[src/rtl/pwm_out_pkg.sv]
// pwm_out_pkg
// Shared definitions for the PWM output generator: FSM state encoding,
// bit positions inside the stop control word and the default datapath width.
// No ports (package).

package pwm_out_pkg;

  // Datapath width used when the instantiating design does not override it.
  localparam int DEFAULT_W = 32;

  // Bit positions in the stop control word.
  localparam int STOP_GRACEFUL  = 0;
  localparam int STOP_IMMEDIATE = 1;

  typedef enum logic [1:0] {
    IDLE  = 2'd0,
    RUN   = 2'd1,
    DRAIN = 2'd2
  } pwm_state_e;

endpackage

[src/rtl/pwm_ramp.sv]
// pwm_ramp
// Combinational duty slew limiter. Moves the current duty toward the target
// by at most 'step', clamped so the result never overshoots the target.
// Ports:
//   cur_duty    - duty currently in effect
//   target_duty - duty requested by software
//   step        - largest change allowed in one update
//   next_duty   - duty to load at the next shadow update

module pwm_ramp #(
  parameter int W = 32
) (
  input  logic [W-1:0] cur_duty,
  input  logic [W-1:0] target_duty,
  input  logic [W-1:0] step,
  output logic [W-1:0] next_duty
);

  // The differences are only formed in the direction that cannot underflow,
  // and cur +/- step is only used when the gap exceeds step, so nothing wraps.
  always_comb begin
    next_duty = target_duty;
    if (target_duty > cur_duty) begin
      if ((target_duty - cur_duty) > step) next_duty = cur_duty + step;
    end else begin
      if ((cur_duty - target_duty) > step) next_duty = cur_duty - step;
    end
  end

endmodule

[src/rtl/pwm_out_gen.sv]
// pwm_out_gen
// PWM generator fed by the Nios period/duty/stop PIO words. Period and duty
// are double-buffered into shadow registers that only update at period
// boundaries, so software writes never cause runt or glitched pulses.
// Stop is graceful (finish the current period) or immediate.
// Optional build macro: PWM_RAMP_EN - slew-limit duty changes by RAMP_STEP
// per period, starting every run from zero duty (soft start).
// Ports:
//   clk_clk       - system clock (same domain as the PIOs)
//   reset_reset_n - asynchronous active-low reset
//   period_in     - requested period in clocks
//   duty_in       - requested high time in clocks
//   stop_in       - bit 0 graceful stop, bit 1 immediate stop, rest ignored
//   pwm_out       - registered PWM waveform
//   period_tick   - one-cycle pulse on the last clock of each running period
//   active        - high while the generator is running or draining

module pwm_out_gen
  import pwm_out_pkg::*;
#(
  parameter int W          = DEFAULT_W,
  parameter int MIN_PERIOD = 2,
  parameter int RAMP_STEP  = 1000
) (
  input  logic         clk_clk,
  input  logic         reset_reset_n,
  input  logic [W-1:0] period_in,
  input  logic [W-1:0] duty_in,
  input  logic [31:0]  stop_in,
  output logic         pwm_out,
  output logic         period_tick,
  output logic         active
);

  localparam logic [W-1:0] MIN_P = W'(MIN_PERIOD);

  logic [W-1:0] r_period, r_duty;
  logic [1:0]   r_stop;

  pwm_state_e   state, state_next;
  logic [W-1:0] cnt, cnt_next;
  logic [W-1:0] period_sh, period_next;
  logic [W-1:0] duty_sh, duty_next;
  logic [W-1:0] duty_load;
  logic         end_of_period;
  logic         period_ok;

  assign end_of_period = (cnt == (period_sh - W'(1)));
  assign period_ok     = (r_period >= MIN_P);

`ifdef PWM_RAMP_EN
  // A run always starts ramping from zero; later loads ramp from the
  // duty currently in effect.
  logic [W-1:0] ramp_cur;
  logic         unused_stop;

  assign ramp_cur    = (state == IDLE) ? '0 : duty_sh;
  assign unused_stop = ^stop_in[31:2];

  pwm_ramp #(.W(W)) u_ramp (
    .cur_duty    (ramp_cur),
    .target_duty (r_duty),
    .step        (W'(RAMP_STEP)),
    .next_duty   (duty_load)
  );
`else
  logic unused_cfg;

  assign duty_load  = r_duty;
  assign unused_cfg = ^{stop_in[31:2], 32'(RAMP_STEP)};
`endif

  // Input stage; the PIOs share this clock so no synchronizer is needed.
  always_ff @(posedge clk_clk or negedge reset_reset_n) begin
    if (!reset_reset_n) begin
      r_period <= '0;
      r_duty   <= '0;
      r_stop   <= '0;
    end else begin
      r_period <= period_in;
      r_duty   <= duty_in;
      r_stop   <= stop_in[1:0];
    end
  end

  // State, counter and shadow registers.
  always_ff @(posedge clk_clk or negedge reset_reset_n) begin
    if (!reset_reset_n) begin
      state     <= IDLE;
      cnt       <= '0;
      period_sh <= '0;
      duty_sh   <= '0;
    end else begin
      state     <= state_next;
      cnt       <= cnt_next;
      period_sh <= period_next;
      duty_sh   <= duty_next;
    end
  end

  // Next-state logic. Immediate stop is checked before graceful stop so it
  // wins when both bits are set. A graceful stop arriving exactly on a
  // boundary still lets that boundary reload, then drains the new period.
  always_comb begin
    state_next  = state;
    cnt_next    = cnt;
    period_next = period_sh;
    duty_next   = duty_sh;
    case (state)
      IDLE: begin
        if ((r_stop == 2'b00) && period_ok) begin
          state_next  = RUN;
          cnt_next    = '0;
          period_next = r_period;
          duty_next   = duty_load;
        end
      end
      RUN: begin
        if (r_stop[STOP_IMMEDIATE]) begin
          state_next = IDLE;
          cnt_next   = '0;
        end else begin
          if (r_stop[STOP_GRACEFUL]) state_next = DRAIN;
          if (end_of_period) begin
            cnt_next  = '0;
            duty_next = duty_load;
            if (period_ok) period_next = r_period;
          end else begin
            cnt_next = cnt + W'(1);
          end
        end
      end
      DRAIN: begin
        if (r_stop[STOP_IMMEDIATE] || end_of_period) begin
          state_next = IDLE;
          cnt_next   = '0;
        end else begin
          cnt_next = cnt + W'(1);
        end
      end
      default: begin
        state_next = IDLE;
        cnt_next   = '0;
      end
    endcase
  end

  // Outputs are registered from the same state/cnt so pwm_out, period_tick
  // and active stay cycle-aligned; duty_sh >= period_sh naturally yields a
  // constant high because cnt never reaches period_sh.
  always_ff @(posedge clk_clk or negedge reset_reset_n) begin
    if (!reset_reset_n) begin
      pwm_out     <= 1'b0;
      period_tick <= 1'b0;
      active      <= 1'b0;
    end else begin
      pwm_out     <= (state != IDLE) && (cnt < duty_sh);
      period_tick <= (state != IDLE) && end_of_period;
      active      <= (state != IDLE);
    end
  end

endmodule

[config.mk]
export PLATFORM = ihp-sg13g2
export DESIGN_NAME = pwm_out_gen
export DESIGN_NICKNAME = d
export VERILOG_FILES = /design/src/rtl/pwm_out_pkg.sv /design/src/rtl/pwm_ramp.sv /design/src/rtl/pwm_out_gen.sv
export SDC_FILE = /design/constraint.sdc
export NUM_CORES = 1
export LEC_CHECK = 0
export BUFFER_PORTS_ARGS = -buffer_cell sg13g2_buf_2
export CORE_UTILIZATION = 55
export DETAILED_ROUTE_END_ITERATION = 16
export GPL_ROUTABILITY_DRIVEN = 0
export PLACE_DENSITY = 0.83
export SYNTH_ARGS = -nofsm -noshare
export SYNTH_HDL_FRONTEND = slang
export SYNTH_SLANG_ARGS = --single-unit
[constraint.sdc]
create_clock -name clk_clk -period 4 [get_ports clk_clk]
set_input_delay 0.6 -clock clk_clk [delete_from_list [all_inputs] [get_ports clk_clk]]
set_output_delay 0.6 -clock clk_clk [all_outputs]
set_load 0.02 [all_outputs]
==> results of run 1 <==
-- layer usage --
layer / track usage (%) / up-vias / wire length (um)
Metal1: - / 4410 / -
Metal2: 27.37 / 3973 / 18550
Metal3: 14.10 / 407 / 13230
Metal4: 0.4349 / 4 / 2277
Metal5: 0 / - / 39
-- final timing paths --
path	start	end	slack, ps	cells after the start
max	period_sh[0]	duty_sh[26]	1040	11
max in group asynchronous	reset_reset_n	duty_sh[8]	2510	5
max reg2reg	period_sh[0]	duty_sh[26]	1040	11
min in group asynchronous	reset_reset_n	r_period[18]	470	1
min	period_in[2]	r_period[2]	310	1
min reg2reg	duty_sh[5]	duty_sh[5]	310	2
-- per-stage QoR --
stage | hold slack, ps | cell area [um2]
after floorplan | 263.5 | 17650
after global placement | 297.6 | 18130
after detailed placement | 309.1 | 18130
after CTS | 282.6 | 19670
after global routing | 240.2 | 19670
final | 307.2 | 19670
-- cells in the mapped netlist (all sizes together) (12+ instances only) --
cell type,instances
nand3,173
nand4,88
nor4,37
and3,38
and4,16
inv,24
nor2,61
and2,13
xnor2,32
nand2b,47
or2,71
a21oi,31
nor3,25
a221oi,12
dfrbpq,167
nor2b,33
xor2,16
buf,121
o21ai,57
nand2,31
-- cells by family after synthesis --
group	after synthesis	share of synthesized area (%)
AO/OA/AOI/OAI	112	6.291
multiplexers	5	0.5141
flip-flops	167	46.37
buffers and inverters	145	6.879
AND/OR/NAND/NOR	653	36.00
XOR/XNOR	48	3.949
-- cell type report --
type / count / area [um2]
fill: 1628 / 12050
clock inverter: 7 / 38.10
clock buffer: 49 / 1504
inverter: 24 / 130.6
multi-input combinational: 818 / 8250
timing repair buffer: 198 / 1564
sequential: 167 / 8181
-- cells in the final DEF, fill, tap and decap left out, drive strengths merged --
| cell type | count |
|---|---|
| a21o | 4 |
| xor2 | 16 |
| dfrbpq | 167 |
| a221oi | 12 |
| nand3 | 173 |
| or2 | 71 |
| o21ai | 57 |
| and2 | 13 |
| buf | 247 |
| a21oi | 31 |
| xnor2 | 32 |
| nand2 | 31 |
| nand4 | 88 |
| nand2b | 47 |
| mux2 | 5 |
| and4 | 16 |
| nor2b | 33 |
| nor3 | 25 |
| and3 | 38 |
| nand3b | 4 |
| or3 | 5 |
| a22oi | 8 |
| or4 | 11 |
| inv | 31 |
| nor2 | 61 |
| nor4 | 37 |
-- power by group --
group          total, uW  internal [uW]  switching, uW
Sequential          2520           2420            103
Combinational        448            198            250
Clock               1740           1190            545
-- registers in the layout (all words and copies together), names as in the netlist --
register	flops
state	2
r_period	32
r_stop	2
period_sh	32
active	1
cnt	32
duty_load	32
pwm_out	1
duty_sh	32
period_tick	1
==> impl_metrics.csv, run 1 <==
group,metric,value,unit
sta,drv_slew,0,
die,start_util,55.62,%
critical_path,cpMostUsedCell,"buf_1",
logic_synthesis,ys_seq_elements,167,
sta,period_needed,2963,ps
sta,fmax,337.5,MHz
clock_tree,clk_pin_slew_worst_paths,30,ps
routing,num_vias,8794,
die,io_pins,101,
final_layout,finalNetCount,1356,
routing,dr.pass1.iters,5,
logic_synthesis,yosysTopAreaCellShare,46.37,%
sta,finalHoldViolations,0,
critical_path,cp_num_buf_inv,3,
sta,skew,15.08,ps
logic_synthesis,yosys-top-cells-area,"dfrbpq_1 46%, nand3_1 8.9%, nand4_1 5.4%, or2_1 3.7%, buf_1 3.5%",
critical_path,cp_cell_sequence,"nor4_2 > nand4_1 > buf_1 > nor4_1 > nor4_1 > nor4_2 > nand4_1 > buf_1 > buf_1 > nand3_1 > nand3_1",
logic_synthesis,postSynthCellCount,1130,
pwr,pwr_density_cell,239.2,mW/mm2
die,die_w,214.1,um
run_status,violations,"fanout limit",
global_route,grt_max_degree,17,
clock_tree,clock-sinks,167,
clock_tree,numCtsBuffers,49,
logic_synthesis,yosysTopAreaCell,"dfrbpq_1",
placed_design,hpwl,25420,um
routing,first_iter_violations,658,
pwr,leakage,0.8695,uW
sta,setup_tns,0,ps
clock_tree,cts_resized,0,
routing,routed_wl,34090,um
die,die_area,0.04585,mm2
pwr,ir_worst_vdd,5.354,mV
sta,tightest_slew,536.3,ps
sta,fin_ws,1037,ps
critical_path,cp_top_family,"simple AND/OR/NAND/NOR gates",
clock_tree,cts_root_buffer,"buf_8",
critical_path,worst-setup-path-type,"flip-flop to flip-flop",
clock_tree,postCtsHoldBufs,0,
min_path,hold_class,"primary input to flip-flop",
clock_tree,cts_setup_buffers,0,
run_status,status,"finished, violations left",
global_route,antenna_found_initial,0,
logic_synthesis,yosysSeqAreaShare,46.37,%
routing,vias_per_cell,6.963,
clock_tree,worstSkewPairLatency,380,ps
final_layout,area_growth,11.47,%
critical_path,slowest_stage,"nand4_1",
final_layout,drive_gt1_share,9.818,%
placed_design,portBuffers,70,
sta,fanout_violations,1,
clock_tree,htreeDepth,5,
global_route,grt_first_pass_wirelength,55430,um
sta,setup_viol,0,
sta,rsz0062_at_grt,"false",
logic_synthesis,ys_warn_count,1,
routing,drcViolationCount,0,
final_layout,fin_cells,1263,
critical_path,max_stage_delay,510,ps
logic_synthesis,syn_area_per_cell,15.62,um2
clock_tree,cts_tree,"built",
die,nWellTaps,0,
logic_synthesis,synth_cell_types,31,
global_route,track_usage,10.11,%
critical_path,startpoint_type,"flip-flop",
critical_path,critPathArrivalTime,3200,ps
global_route,grt_pass1_vias,8650,
clock_tree,ctsLongestPathBuffers,3,
sta,fin_crit_sh,74.06,%
global_route,grt-ovfl-total,0,
die,die_y,214.1,um
routing,wl_per_cell,26.99,um
critical_path,end_kind,"flip-flop",
sta,slew_headroom,78.61,%
final_layout,diodes,0,
run,maxCapViolations,0,
final_layout,utilization,62.00,%
placed_design,pre_cts_slack,1163,ps
logic_synthesis,synth_nets,1228,
die,rows,47,
die,coreArea,0.03172,mm2
pwr,totalPowerFinal,4704,uW
logic_synthesis,ys.flop_type,"dfrbpq_1",
logic_synthesis,netlist_area,0.01765,mm2
critical_path,crit_required,4240,ps
placed_design,dp_cells,1207,
critical_path,critical_path.max_fanout,8,
routing,ant_nets,0,
(Power assumes the default switching activity.)
==> run 2: changes to the inputs <==
- CORE_UTILIZATION: 55 -> 54
- PLACE_DENSITY: 0.83 -> 0.84
- clock period: 4 -> 2.5 ns (I/O delays scaled with it)
==> run 2 against run 1 <==
Effect of this change:
- critical path depth fell by 1
- combinational power rose by 65%
- the flow still finishes with violations (fanout limit)
- hold slack got worse by 220 ps
- clock skew fell by 7.9 ps
- cell area rose by 1.3%
- sequential power rose by 60%
- critical path type unchanged
- sequential share of layout area fell by 0.55 points
- highest routed layer unchanged
- clock power rose by 60%
- clock-buffer cell count did not move
- utilization rose by 0.16 points
==> impl_metrics.csv, run 2 (synthesis results as in run 1) <==
group,metric,value,unit
run_status,status,"finished, violations left",
run_status,violations,"fanout limit",
min_path,hold_class,"primary input to flip-flop",
sta,fin_ws,151.3,ps
sta,rsz0062_at_grt,"false",
critical_path,cp_cell_sequence,"nor4_1 > nand4_1 > nor4_1 > mux2_1 > nor4_2 > nand4_1 > buf_1 > buf_1 > nand3_1 > nand3_1",
clock_tree,worstSkewPairLatency,370,ps
clock_tree,cts_root_buffer,"buf_8",
die,start_util,55.03,%
critical_path,cp_num_buf_inv,2,
critical_path,crit_required,2740,ps
routing,wl_per_cell,26.43,um
routing,dr.pass1.iters,5,
final_layout,finalNetCount,1387,
critical_path,critPathArrivalTime,2590,ps
die,coreArea,0.03206,mm2
clock_tree,clk_pin_slew_worst_paths,30,ps
critical_path,slowest_stage,"nor4_1",
global_route,track_usage,9.898,%
sta,setup_tns,0,ps
sta,slew_headroom,84.76,%
routing,first_iter_violations,624,
sta,fmax,425.8,MHz
critical_path,startpoint_type,"flip-flop",
sta,finalHoldViolations,0,
final_layout,design_area,0.01993,mm2
routing,routed_wl,34200,um
final_layout,area_growth,12.95,%
sta,fanout_violations,1,
routing,drcViolationCount,0,
critical_path,reg2reg_slack,150,ps
final_layout,layout_commonest_cell,"nand3_1",
die,io_pins,101,
sta,setup_viol,0,
die,die_w,215.8,um
final_layout,utilization,62.15,%
critical_path,end_kind,"flip-flop",
final_layout,diodes,0,
critical_path,cp_top_family,"simple AND/OR/NAND/NOR gates",
global_route,grt_first_pass_wirelength,54940,um
die,die_area,0.04655,mm2
sta,period_needed,2349,ps
critical_path,worst-setup-path-type,"flip-flop to flip-flop",
clock_tree,ctsLongestPathBuffers,3,
pwr,ir_worst_vdd,12.48,mV
placed_design,portBuffers,70,
die,nWellTaps,0,
clock_tree,numCtsBuffers,49,
sta,drv_slew,0,
critical_path,max_stage_delay,310,ps
die,die_y,215.8,um
placed_design,dp_cells,1233,
sta,skew,7.195,ps
global_route,grt-ovfl-total,0,
global_route,grt_max_degree,17,
clock_tree,htreeDepth,5,
routing,vias_per_cell,6.889,
clock_tree,clock-sinks,167,
run,maxCapViolations,0,
final_layout,fin_cells,1294,
final_layout,final_cell_mix,"173 x nand3_1, 167 x dfrbpq_1, 149 x buf_1",
clock_tree,cts_tree,"built",
pwr,leakage,0.8816,uW
pwr,pwr_density_cell,378.9,mW/mm2
sta,tightest_slew,382.2,ps
sta,fin_crit_sh,93.95,%
routing,num_vias,8915,
critical_path,critical_path.max_fanout,8,
placed_design,post_dp_cell_area,0.01834,mm2
placed_design,hpwl,25860,um
global_route,antenna_found_initial,0,
placed_design,pre_cts_slack,131.2,ps
final_layout,drive_gt1_share,10.43,%
die,rows,47,
global_route,grt_pass1_vias,8625,
routing,ant_nets,0,
[run 2: cell types whose count changed in the layout (fill, tap and decap cells not counted)]
cell    previous run  this run
and4_1            16        15
and4_2             0         1
buf_1            128       149
buf_2             70        77
buf_4              0         3
[run 2: metrics by stage]
stage                     hold WS (ps)  power [uW]
after floorplan                  263.5        4530
after global placement           302.7        4728
after detailed placement         299.6        4766
after CTS                        69.16        7556
after global routing             50.65        7799
final                            89.59        7551
[run 2: final timing paths]
| path | start | end | depth (start not counted) |
|---|---|---|---|
| worst max-delay path | period_sh[22] | duty_sh[30] | 10 |
| worst min-delay path | period_in[22] | r_period[22] | 1 |
| worst max register to register | period_sh[22] | duty_sh[30] | 10 |
| worst min register to register | duty_sh[17] | duty_sh[17] | 2 |
| max in group asynchronous | reset_reset_n | r_period[30] | 4 |
| min in group asynchronous | reset_reset_n | duty_sh[8] | 1 |
[run 2: what timing repair did]
| item | in CTS | in global routing |
|---|---|---|
| hold buffers | 0 | 0 |
| setup endpoints to repair | 0 | 89 |
| hold endpoints to repair | 0 | 0 |
| gates resized for setup | 0 | 1 |
| setup buffers | 0 | 5 |
[run 2: layer usage]
layer / vias to the layer above / global-route usage, % / wire length (um)
Metal5: - / 0.08374 / 143
Metal4: 13 / 0.1804 / 2113
Metal3: 395 / 13.75 / 13380
Metal2: 4025 / 26.97 / 18560
Metal1: 4482 / - / -
[run 2: cell type report]
cell class / instances / area [um2]
Clock buffer: 49 / 1504
Clock inverter: 7 / 38.10
Fill cell: 1628 / 12130
Inverter: 24 / 130.6
Multi-Input combinational cell: 818 / 8252
Sequential cell: 167 / 8181
Timing Repair Buffer: 229 / 1823
[run 2: where the power goes]
part	switching, uW	internal, uW
registers	161	3870
clock network	879	1900
logic	412	328
